[config.mk]
export PLATFORM = ihp-sg13g2
export DESIGN_NAME = spi_frame_arbiter
export DESIGN_NICKNAME = d
export VERILOG_FILES = /design/src/rtl/spi_frame_arbiter_pkg.sv /design/src/rtl/spi_frame_arbiter_rr_pick.sv /design/src/rtl/spi_frame_arbiter.sv
export SDC_FILE = /design/constraint.sdc
export NUM_CORES = 1
export LEC_CHECK = 0
export BUFFER_PORTS_ARGS = -buffer_cell sg13g2_buf_2
export CORE_MARGIN = 20
export CORE_UTILIZATION = 56
export CTS_BUF_LIST = sg13g2_buf_4
export CTS_CLUSTER_SIZE = 6
export DETAILED_ROUTE_END_ITERATION = 8
export HOLD_SLACK_MARGIN = 0.15
export PLACE_DENSITY_LB_ADDON = 0.2
export SYNTH_ARGS = -nofsm -noshare
export SYNTH_HDL_FRONTEND = slang
export SYNTH_SLANG_ARGS = --single-unit
[constraint.sdc]
create_clock -name clk -period 2.23 [get_ports clk]
set_clock_uncertainty 0.1 [all_clocks]
set_input_delay 0 -clock clk [delete_from_list [all_inputs] [get_ports clk]]
set_output_delay 0 -clock clk [all_outputs]
set_load 0.01 [all_outputs]
[src/rtl/spi_frame_arbiter_pkg.sv]
// Shared definitions for the SPI frame arbiter: frame width and FSM encoding.
// SPI_W is common to SPI_MASTER, SPI_SLAVE and MUX64_16.
package spi_arb_pkg;

  localparam int SPI_W = 9;

  typedef enum logic [2:0] {
    ST_IDLE    = 3'd0,
    ST_GRANT   = 3'd1,
    ST_START   = 3'd2,
    ST_WAIT_LO = 3'd3,
    ST_WAIT_HI = 3'd4,
    ST_DONE    = 3'd5,
    ST_ABORT   = 3'd6
  } arb_state_t;

  function automatic int ptr_width(input int n);
    return (n > 1) ? $clog2(n) : 1;
  endfunction

endpackage

[src/rtl/spi_frame_arbiter_rr_pick.sv]
// Combinational round-robin priority encoder: first set req bit at or above
// ptr, wrapping past N-1 back to 0.
module rr_pick #(
  parameter int N  = 4,
  parameter int PW = 2
) (
  input  logic [N-1:0]  req,
  input  logic [PW-1:0] ptr,
  output logic [PW-1:0] gnt,
  output logic          any
);

  logic [2*N-1:0] req_dbl;
  logic [2*N-1:0] req_shift;
  logic [N-1:0]   req_rot;

  // Rotating the doubled vector puts requester ptr at bit 0.
  assign req_dbl   = {req, req};
  assign req_shift = req_dbl >> ptr;
  assign req_rot   = req_shift[N-1:0];

  always_comb begin
    logic [N-1:0] rot_k;
    int           sum;
    gnt   = '0;
    any   = 1'b0;
    rot_k = '0;
    sum   = 0;
    for (int k = N - 1; k >= 0; k--) begin
      rot_k = req_rot >> k;
      if (rot_k[0]) begin
        sum = int'(ptr) + k;
        if (sum >= N) sum = sum - N;
        gnt = PW'(sum);
        any = 1'b1;
      end
    end
  end

endmodule

[src/rtl/spi_frame_arbiter.sv]
// Round-robin arbiter sharing one SPI master among N requesters, with a
// saturating watchdog that aborts frames that never start or never finish.
//
// state    | meaning
// ---------+-----------------------------------------------------------
// IDLE     | no frame; pick next requester from ptr
// GRANT    | load spi_di from the winner, advance ptr, raise spi_st
// START    | spi_st high this cycle; watchdog cleared
// WAIT_LO  | waiting for LOAD low (frame running); START_TO guard
// WAIT_HI  | waiting for LOAD high (frame end); all-ones guard
// DONE     | ack[gnt] high, rx_dat valid
// ABORT    | err[gnt] high, rx_dat unchanged
module spi_frame_arbiter
  import spi_arb_pkg::*;
#(
  parameter int N        = 4,
  parameter int START_TO = 255,
  parameter int TO_W     = 20
) (
  input  logic               clk,
  input  logic               clr_n,
  input  logic [N-1:0]       req,
  input  logic [SPI_W*N-1:0] req_dat,
  output logic [N-1:0]       ack,
  output logic [N-1:0]       err,
  output logic [SPI_W-1:0]   rx_dat,
  output logic               busy,
  output logic               spi_st,
  output logic [SPI_W-1:0]   spi_di,
  input  logic [SPI_W-1:0]   spi_do,
  input  logic               spi_load
);

  localparam int PW = ptr_width(N);

  arb_state_t         state;
  logic [PW-1:0]      ptr;
  logic [PW-1:0]      gnt;
  logic [PW-1:0]      pick;
  logic               pick_any;
  logic [TO_W-1:0]    wd;
  logic [TO_W-1:0]    wd_inc;
  logic               wd_sat;
  logic               start_expired;
  logic [N-1:0]       gnt_oh;
  logic [PW-1:0]      ptr_next;
  logic [SPI_W*N-1:0] dat_shift;
  logic [SPI_W-1:0]   sel_dat;

  rr_pick #(.N(N), .PW(PW)) u_rr_pick (
    .req (req),
    .ptr (ptr),
    .gnt (pick),
    .any (pick_any)
  );

  assign wd_sat = &wd;
  assign wd_inc = wd_sat ? wd : wd + TO_W'(1);
  // The saturation term keeps WAIT_LO from hanging if START_TO exceeds the counter range.
  assign start_expired = (32'(wd) == 32'(START_TO)) || wd_sat;

  assign gnt_oh    = {{(N-1){1'b0}}, 1'b1} << gnt;
  assign ptr_next  = (gnt == PW'(N - 1)) ? '0 : gnt + PW'(1);
  assign dat_shift = req_dat >> (int'(gnt) * SPI_W);
  assign sel_dat   = dat_shift[SPI_W-1:0];

  always_ff @(posedge clk or negedge clr_n) begin
    if (!clr_n) begin
      state  <= ST_IDLE;
      ptr    <= '0;
      gnt    <= '0;
      ack    <= '0;
      err    <= '0;
      busy   <= 1'b0;
      spi_st <= 1'b0;
      spi_di <= '0;
      rx_dat <= '0;
      wd     <= '0;
    end else begin
      spi_st <= 1'b0;
      ack    <= '0;
      err    <= '0;
      case (state)
        ST_IDLE: begin
          if (pick_any) begin
            gnt   <= pick;
            busy  <= 1'b1;
            state <= ST_GRANT;
          end
        end
        ST_GRANT: begin
          spi_di <= sel_dat;
          ptr    <= ptr_next;
          spi_st <= 1'b1;
          state  <= ST_START;
        end
        ST_START: begin
          wd    <= '0;
          state <= ST_WAIT_LO;
        end
        ST_WAIT_LO: begin
          // A level check: LOAD already low here means the frame is under way.
          if (!spi_load) begin
            wd    <= '0;
            state <= ST_WAIT_HI;
          end else if (start_expired) begin
            err   <= gnt_oh;
            state <= ST_ABORT;
          end else begin
            wd <= wd_inc;
          end
        end
        ST_WAIT_HI: begin
          if (spi_load) begin
            rx_dat <= spi_do;
            ack    <= gnt_oh;
            state  <= ST_DONE;
          end else begin
            wd <= wd_inc;
            if (&wd_inc) begin
              err   <= gnt_oh;
              state <= ST_ABORT;
            end
          end
        end
        ST_DONE, ST_ABORT: begin
          busy  <= 1'b0;
          state <= ST_IDLE;
        end
        default: begin
          busy  <= 1'b0;
          state <= ST_IDLE;
        end
      endcase
    end
  end

endmodule

==> results of run 1 <==
## stage by stage
step,util (%),setup WS (ns),instances
2_1_floorplan,-,0.652,322
3_3_place_gp,67.8,0.371,410
3_5_place_dp,67.8,0.346,410
4_1_cts,76.1,0.317,460
5_1_grt,76.1,0.167,460
6_report,76.1,0.272,460
## per-layer routing
layer | vias up | track usage (%) | wire length, um
Metal5 | - | 0 | 50
Metal2 | 1425 | 26.4 | 7530
Metal3 | 120 | 12.1 | 5100
Metal1 | 1492 | - | -
Metal4 | 5 | 0.309 | 761
## power groups by stage
| stage | logic [uW] | clock network [uW] | registers, uW |
|---|---|---|---|
| final | 1360 | 360 | 1810 |
| after global routing | 1460 | 392 | 1830 |
| after CTS | 1340 | 364 | 1800 |
| after detailed placement | 1160 | 0 | 1820 |
| after global placement | 1130 | 0 | 1810 |
| after floorplan | 820 | 0 | 1810 |
## registers in the layout, summed over array words and instances (netlist names)
register / flops
wd: 20
rx_dat: 9
spi_di: 9
ack: 4
err: 4
state: 3
gnt: 2
ptr: 2
busy: 1
spi_st: 1
## how the worst max path moves through the flow
stage	slack, ns	depth (start not counted)	to	startpoint
final	0.27	9	wd[12]	wd[1]
after global routing	0.17	9	wd[4]	wd[1]
after CTS	0.32	9	wd[4]	wd[1]
after detailed placement	0.35	9	wd[4]	wd[1]
after global placement	0.37	7	wd[13]	wd[15]
after floorplan	0.65	9	wd[0]	wd[0]
## cells in the final DEF (no fill, tap or decap), types with 8 or more instances in the layout
| cell type | count |
|---|---|
| mux4_1 | 9 |
| buf_2 | 83 |
| buf_4 | 9 |
| nand2_1 | 21 |
| buf_1 | 22 |
| nand3_1 | 16 |
| mux2_1 | 21 |
| nor3_1 | 10 |
| inv_1 | 22 |
| nand2b_1 | 9 |
| or2_2 | 8 |
| o21ai_1 | 27 |
| a22oi_1 | 16 |
| dlygate4sd3_1 | 40 |
| a21oi_1 | 15 |
| dfrbpq_1 | 55 |
| nor2_1 | 20 |
## logic make-up after synthesis
group           share of synthesized area [%]
buf+inv                                  6.02
xor+xnor                                0.765
compound gates                           11.8
simple gates                             21.0
flops                                    47.3
mux                                      13.1
## final cells by class
| class | instances | area, um2 |
|---|---|---|
| Multi-Input combinational cell | 227 | 2660 |
| Clock buffer | 9 | 131 |
| Fill cell | 380 | 2260 |
| Timing Repair Buffer | 147 | 1610 |
| Clock inverter | 1 | 5.44 |
| Inverter | 21 | 114 |
| Sequential cell | 55 | 2690 |
## timing repair
item | in CTS | in global routing
hold buffers | 40 | 0
endpoints found under the hold margin | 48 | 0
resized for setup | 0 | 0
## critical path, delay by kind of cell, from the launching register on
| family | cells | cell delay, ns |
|---|---|---|
| AOI/OAI and AO/OA | 3 | 0.49 |
| buffers and inverters | 3 | 0.46 |
| DFF | 1 | 0.27 |
| and+or+nand+nor | 3 | 0.50 |
==> results.json, run 1 <==
{
  "timing.fmax_mhz": 511,
  "cp_common_cell": "buf_1",
  "yosysSeqAreaShare_pct": 47.3,
  "leakage_uw": 0.199,
  "synth_area_leaders": "dfrbpq_1, mux2_1, mux4_1, o21ai_1, a22oi_1",
  "whs_ns": 0.224,
  "clk_latency_ns": 0.23,
  "cts-root-buf": "buf_4",
  "syn_to_final_growth_pct": 26.7,
  "crit_path_start_kind": "flip-flop",
  "post-synth-top-area-cell": "dfrbpq_1",
  "dieArea_um2": 19800,
  "drv_cap": 0,
  "hp-class": "reg2reg",
  "end_kind": "flip-flop",
  "cp.required_ns": 2.23,
  "clock_path_buffers": 2,
  "regToRegStartpoint": "wd[1]",
  "fin_setup_tns_ns": 0,
  "synth_top_area_share_pct": 47.3,
  "max_stage_delay_ns": 0.27,
  "track_usage_pct": 9.24,
  "comb_power_share_pct": 38.6,
  "slew_headroom_pct": 76.9,
  "outcome": "finished clean",
  "vias": 3042,
  "grt_pass1_wl_mm": 20.4,
  "post_drt_wl_per_cell_um": 29.2,
  "synth_most_common_cell": "dfrbpq_1",
  "core_um2": 9480,
  "vias_per_cell": 6.61,
  "synth_cell_type_count": 38,
  "power_uw": 3540,
  "synthTopCellsByCount": "dfrbpq_1, o21ai_1, inv_1, mux2_1, nand2_1",
  "critPathSlowestCell": "dfrbpq_1",
  "cts_buffers": 9,
  "grt_pass1_vias": 2993,
  "finalMaxSlewViolations": 0,
  "swShare_pct": 26.6,
  "seq_power_share_pct": 51.2,
  "die_w_um": 141,
  "ff2ff_setup_slack_ns": 0.27,
  "rsz0062_at_grt": "false",
  "hpwl_mm": 9.68,
  "grt_max_degree": 9,
  "cp_cell_sequence": "nand4_1, buf_1, buf_1, nor2_1, and4_1, o21ai_1, a21o_1, buf_2, a22oi_1",
  "num_antenna_cells": 0,
  "p_int_uw": 2600,
  "port_buffers": 79,
  "synth_top_flop_cell": "dfrbpq_1",
  "syn_inst": 322,
  "synth_area_um2": 5700,
  "antenna_found_initial": 0,
  "nNetsFinal": 513,
  "p_per_area_nw_per_um2": 490,
  "hold_viol_final": 0,
  "drv_fanout": 0,
  "placed_area_um2": 6430,
  "reg2reg_depth": 9,
  "irDropWorstVdd_mv": 3.18,
  "worst_hold_path.endpoint": "wd[10]",
  "min_path_cells": 2,
  "drtIter0Drc": 186,
  "post-route-period-util_pct": 87.8,
  "crit_arrival_ns": 1.96,
  "drc": 0,
  "path_max_fanout": 8,
  "r2r-end": "wd[12]",
  "setup_viol": 0,
  "initial_core_util_pct": 60.1,
  "htreeDepth": 3,
  "power.share.clock_pct": 10.2,
  "cts.clk_slew.worst_paths_ns": 0.05,
  "tightest_slew_ns": 0.579,
  "syn_avg_cell_area_um2": 17.7,
  "rows": 25,
  "postCtsSetupRepairBufs": 0,
  "worstSetupPathType": "reg2reg",
  "period_minus_slack_ns": 1.96,
  "postRouteAntennaNets": 0,
  "synth_nets": 374,
  "cts_tree": "done",
  "drt_wl_total_mm": 13.4,
  "yosysWarnings": 1,
  "grt_overflow": 0,
  "layout-drive-gt1-share_pct": 24.1,
  "hold_start": "wd[10]",
  "final_area_um2": 7220,
  "io_pins": 80,
  "cts_sinks": 55,
  "p_sw_uw": 940,
  "ys_seq_elements": 55,
  "die_h_um": 141,
  "routabilityCongestion": 0.504,
  "tap_cells": 0,
  "first_pass_iters": 4
}
(Power assumes the default switching activity.)
==> inputs of run 2 (changes only) <==
--- a/config.mk
+++ b/config.mk
@@ -6,12 +6,14 @@
 export NUM_CORES = 1
 export LEC_CHECK = 0
 export BUFFER_PORTS_ARGS = -buffer_cell sg13g2_buf_2
+export CORE_ASPECT_RATIO = 1.75
 export CORE_MARGIN = 20
 export CORE_UTILIZATION = 56
 export CTS_BUF_LIST = sg13g2_buf_4
 export CTS_CLUSTER_SIZE = 6
 export DETAILED_ROUTE_END_ITERATION = 8
 export HOLD_SLACK_MARGIN = 0.15
+export MAX_ROUTING_LAYER = Metal4
 export PLACE_DENSITY_LB_ADDON = 0.2
 export SYNTH_ARGS = -nofsm -noshare
 export SYNTH_HDL_FRONTEND = slang
==> run 2 against run 1 <==
Final cell count grew 0.22%; fmax grew 6.1%; flip-flop and latch count is the same; worst setup slack gained 0.11 ns; global-route usage grew 3.9 points; design area shrank 0.25%; via count grew 1.3%; core utilization shrank 2.3 points; sequential share of layout area grew 0.094 points; clock-buffer cell count is the same; register-to-register slack gained 0.11 ns; largest cell class unchanged.
==> results.json, run 2 (synthesis results as in run 1) <==
{
  "final_common_cell": "buf_2",
  "regToRegStartpoint": "wd[1]",
  "power.share.clock_pct": 10.2,
  "period_minus_slack_ns": 1.85,
  "cts_sinks": 55,
  "post-route-period-util_pct": 82.8,
  "syn_to_final_growth_pct": 26.4,
  "postCtsSetupRepairBufs": 0,
  "ff2ff_setup_slack_ns": 0.38,
  "r2r-end": "wd[4]",
  "drtIter0Drc": 247,
  "core_um2": 9750,
  "max_stage_delay_ns": 0.28,
  "ctsResizeCount": 0,
  "grt_overflow": 0,
  "hpwl_mm": 10.0,
  "setup_ws_ns": 0.384,
  "clock_path_buffers": 2,
  "critPathLaunch": "wd[1]",
  "drc": 0,
  "multi_input_area_um2": 2660,
  "rsz0062_at_grt": "false",
  "path_buf_inv": 2,
  "final_cell_mix": "buf_2, dfrbpq_1, dlygate4sd3_1",
  "die_h_um": 173,
  "layout-drive-gt1-share_pct": 23.2,
  "critPathSlowestCell": "dfrbpq_1",
  "crit_end": "wd[4]",
  "top_regs": "wd x20, rx_dat x9, spi_di x9",
  "reg2reg_depth": 8,
  "vias": 3082,
  "drv_fanout": 0,
  "vias_per_cell": 6.69,
  "crit_path_start_kind": "flip-flop",
  "p_int_uw": 2580,
  "final_area_um2": 7200,
  "p_sw_uw": 935,
  "path_max_fanout": 8,
  "seq_power_share_pct": 51.7,
  "cts_tree": "done",
  "drt_wl_total_mm": 13.6,
  "routabilityCongestion": 0.692,
  "track_usage_pct": 13.1,
  "cts.clk_slew.worst_paths_ns": 0.05,
  "num_antenna_cells": 0,
  "port_buffers": 79,
  "p_per_area_nw_per_um2": 488,
  "num-fill-cells": 391,
  "final_cells": 461,
  "placed_area_um2": 6410,
  "dpl_worst_slack_ns": 0.427,
  "largest_register": "wd",
  "regArea_um2": 2690,
  "cp_cell_sequence": "nand4_1, buf_1, nor2_1, and4_1, o21ai_1, a21o_1, buf_4, a22oi_1",
  "swShare_pct": 26.6,
  "grt_max_degree": 9,
  "postRouteAntennaNets": 0,
  "cp_top_family": "simple AND/OR/NAND/NOR gates",
  "io_pins": 80,
  "grt_pass1_wl_mm": 20.9,
  "htreeDepth": 3,
  "tap_cells": 0,
  "leakage_uw": 0.220,
  "outcome": "finished clean",
  "cts-root-buf": "buf_4",
  "cts_buffers": 9,
  "largest_register_ffs": 20,
  "crit_arrival_ns": 1.86,
  "setup_viol": 0,
  "die_w_um": 116,
  "grt_pass1_vias": 2895,
  "rows": 34,
  "nNetsFinal": 514,
  "timing.fmax_mhz": 542,
  "hold_viol_final": 0,
  "finalMaxSlewViolations": 0,
  "slew_headroom_pct": 84.5,
  "comb_power_share_pct": 38.1,
  "tightest_slew_ns": 0.387,
  "clk_latency_ns": 0.24,
  "antenna_found_initial": 0,
  "first_pass_iters": 4,
  "path_depth": 8,
  "drv_cap": 0,
  "dp.cells": 411,
  "hp-class": "in2reg",
  "final_util_pct": 73.8,
  "post_drt_wl_per_cell_um": 29.6,
  "cp.required_ns": 2.24,
  "irDropWorstVdd_mv": 5.41,
  "fin_setup_tns_ns": 0,
  "dieArea_um2": 20200,
  "initial_core_util_pct": 58.4,
  "end_kind": "flip-flop",
  "worstSetupPathType": "reg2reg"
}
-- run 2: cell count changes in the layout (fill, tap and decap cells not counted) --
cell / delta
buf_8: -2
buf_2: -4
buf_1: +5
buf_4: +2
-- run 2: worst reg2reg max path: cells and delay by family (launching register included) --
kind | cells | stage delay, ns
compound gates | 3 | 0.51
buf+inv | 2 | 0.30
flops | 1 | 0.28
simple gates | 3 | 0.53
-- run 2: what timing repair did --
item | in CTS | in global routing
hold endpoints to repair | 48 | 0
hold buffers | 40 | 0
endpoints found under the setup margin | 0 | 0
-- run 2: layout make-up --
class,instances,share of cell area (%)
clock inverters,1,0.0756
multi-input cells,227,36.9
repair buffers,148,22.2
inverters,21,1.59
flip-flops and latches,55,37.4
clock buffers,9,1.81
-- run 2: worst min-delay path by stage --
stage / from / end / cells past startpoint
2_1_floorplan: clr_n / ack[0] / 0
3_3_place_gp: spi_do[2] / rx_dat[2] / 2
3_5_place_dp: spi_do[2] / rx_dat[2] / 2
4_1_cts: spi_do[2] / rx_dat[2] / 3
5_1_grt: spi_do[5] / rx_dat[5] / 3
6_report: spi_do[5] / rx_dat[5] / 3
-- run 2: per-stage QoR --
stage	total power, uW	hold slack [ns]
floorplan	2630	-0.00299
global placement	2930	0.0890
detailed placement	2970	0.0895
CTS	3500	0.202
global route	3670	0.199
finish	3510	0.219
-- run 2: power by group through the flow --
| stage | clock, uW | sequential [uW] | combinational, uW |
|---|---|---|---|
| 2_1_floorplan | 0 | 1810 | 820 |
| 3_3_place_gp | 0 | 1820 | 1120 |
| 3_5_place_dp | 0 | 1830 | 1140 |
| 4_1_cts | 362 | 1810 | 1330 |
| 5_1_grt | 398 | 1840 | 1440 |
| 6_report | 360 | 1820 | 1340 |
-- run 2: layer usage --
| metal | GRT usage (%) | up-vias | wire length, um |
|---|---|---|---|
| Metal5 | - | - | 0 |
| Metal4 | 1.13 | 0 | 1140 |
| Metal3 | 10.9 | 162 | 4780 |
| Metal1 | - | 1492 | - |
| Metal2 | 28.2 | 1428 | 7730 |
==> inputs of run 3 (changes only) <==
--- a/config.mk
+++ b/config.mk
@@ -8,7 +8,7 @@
 export BUFFER_PORTS_ARGS = -buffer_cell sg13g2_buf_2
 export CORE_ASPECT_RATIO = 1.75
 export CORE_MARGIN = 20
-export CORE_UTILIZATION = 56
+export CORE_UTILIZATION = 51
 export CTS_BUF_LIST = sg13g2_buf_4
 export CTS_CLUSTER_SIZE = 6
 export DETAILED_ROUTE_END_ITERATION = 8
==> constraint.sdc (replaced) <==
create_clock -name clk -period 1.69 [get_ports clk]
set_clock_uncertainty 0.1 [all_clocks]
set_input_delay 0 -clock clk [delete_from_list [all_inputs] [get_ports clk]]
set_output_delay 0 -clock clk [all_outputs]
set_load 0.01 [all_outputs]
==> run 3 against run 2 <==
Critical path depth down 4; flip-flop and latch count is the same; non-clock buffer count grew 22; final cell count up 4.8%; register-to-register slack got worse by 0.31 ns; global-route usage rose by 0.14 points; design area is 2.8% higher; via count up 3.0%; first-iteration DRC count rose by 0.81%; largest cell class unchanged.
==> results.json, run 3 (synthesis results as in run 1) <==
{
  "outcome": "finished clean",
  "cts_buffers": 9,
  "layout-drive-gt1-share_pct": 27.1,
  "rows": 36,
  "htreeDepth": 3,
  "irDropWorstVdd_mv": 5.18,
  "max_stage_delay_ns": 0.41,
  "syn_to_final_growth_pct": 29.9,
  "io_pins": 80,
  "port_buffers": 79,
  "cts_sinks": 55,
  "hpwl_mm": 10.3,
  "critPathSlowestCell": "dlygate4sd3_1",
  "tightest_slew_ns": 0.356,
  "largest_register_ffs": 20,
  "die_h_um": 180,
  "drt_wl_total_mm": 14.7,
  "track_usage_pct": 13.3,
  "worstSetupPathType": "reg2reg",
  "cts.clk_slew.worst_paths_ns": 0.05,
  "clk_latency_ns": 0.24,
  "drtIter0Drc": 249,
  "crit_arrival_ns": 1.62,
  "hold_viol_final": 0,
  "grt_pass1_wl_mm": 21.9,
  "die_w_um": 120,
  "timing.fmax_mhz": 621,
  "tap_cells": 0,
  "num_antenna_cells": 0,
  "vias_per_cell": 6.57,
  "rsz0062_at_grt": "false",
  "cts-root-buf": "buf_4",
  "finalMaxSlewViolations": 0,
  "p_per_area_nw_per_um2": 631,
  "grt_pass1_vias": 2986,
  "final_common_cell": "buf_2",
  "core_um2": 10800,
  "antenna_found_initial": 0,
  "setup_ws_ns": 0.0785,
  "vias": 3175,
  "final_area_um2": 7400,
  "drv_fanout": 0,
  "placed_area_um2": 6540,
  "cts_tree": "done",
  "routabilityCongestion": 0.628,
  "drv_cap": 0,
  "initial_core_util_pct": 52.5,
  "drc": 0,
  "slew_headroom_pct": 85.8,
  "cp.required_ns": 1.70,
  "first_pass_iters": 4,
  "grt_overflow": 0,
  "hp-class": "in2reg",
  "path_max_fanout": 8,
  "post_drt_wl_per_cell_um": 30.5,
  "clock_path_buffers": 2,
  "top_regs": "wd x20, rx_dat x9, spi_di x9",
  "leakage_uw": 0.272,
  "post-route-period-util_pct": 95.4,
  "fin_setup_tns_ns": 0,
  "dpl_worst_slack_ns": 0.0581,
  "dieArea_um2": 21600,
  "nNetsFinal": 536,
  "grt_max_degree": 9,
  "postRouteAntennaNets": 0,
  "crit_path_start_kind": "flip-flop",
  "end_kind": "flip-flop",
  "largest_register": "wd",
  "period_minus_slack_ns": 1.61,
  "cp_cell_sequence": "buf_2, mux4_1, dlygate4sd3_1, mux2_1",
  "final_cell_mix": "buf_2, buf_1, dfrbpq_1",
  "setup_viol": 0
}
==> run 3: layout make-up <==
cell class	instances	area [um2]
fill	494	3440
sequential	55	2720
multi-input combinational	227	2670
timing repair buffer	170	1760
clock buffer	9	131
inverter	21	114
clock inverter	1	5.44
==> run 3: per-layer routing <==
layer	GRT usage (%)	vias to the layer above	wire length, um
Metal5	-	-	0
Metal2	28.7	1460	8160
Metal3	10.8	187	4940
Metal1	-	1528	-
Metal4	1.21	0	1620
==> run 3: final timing paths <==
kind                            startpoint         to  slack (ns)  cells past startpoint
worst max-delay path                gnt[1]  spi_di[6]        0.08                      4
worst min-delay path                req[1]   state[0]        0.13                      6
worst max register to register      gnt[1]  spi_di[6]        0.08                      4
worst min register to register   rx_dat[1]  rx_dat[1]        0.22                      1
max in group asynchronous            clr_n  spi_di[6]        0.75                      4
min in group asynchronous            clr_n     wd[13]        0.39                      3
==> run 3: per-stage QoR <==
stage	power (uW)	hold slack (ns)	std cells	utilization, %
finish	4670	0.131	483	68.3
global placement	3930	0.0905	426	60.3
detailed placement	3950	0.0892	426	60.3
floorplan	3470	-0.00299	322	-
global route	4890	0.186	483	68.3
CTS	4630	0.200	475	67.4
==> run 3: critical path, delay by kind of cell (launching register included) <==
family                 cells  cell delay [ns]
buffers and inverters      2             0.67
DFF                        1             0.29
muxes                      2             0.42
==> run 3: where the power goes <==
group          switching [uW]  internal [uW]
clock                     263            198
sequential                170           2220
combinational             821            994
==> run 3: timing repair <==
| item | in CTS | in global routing |
|---|---|---|
| gates resized for setup | 0 | 18 |
| hold buffers | 39 | 0 |
| setup endpoints to repair | 0 | 26 |
| setup buffers | 0 | 9 |
| endpoints found under the hold margin | 42 | 0 |
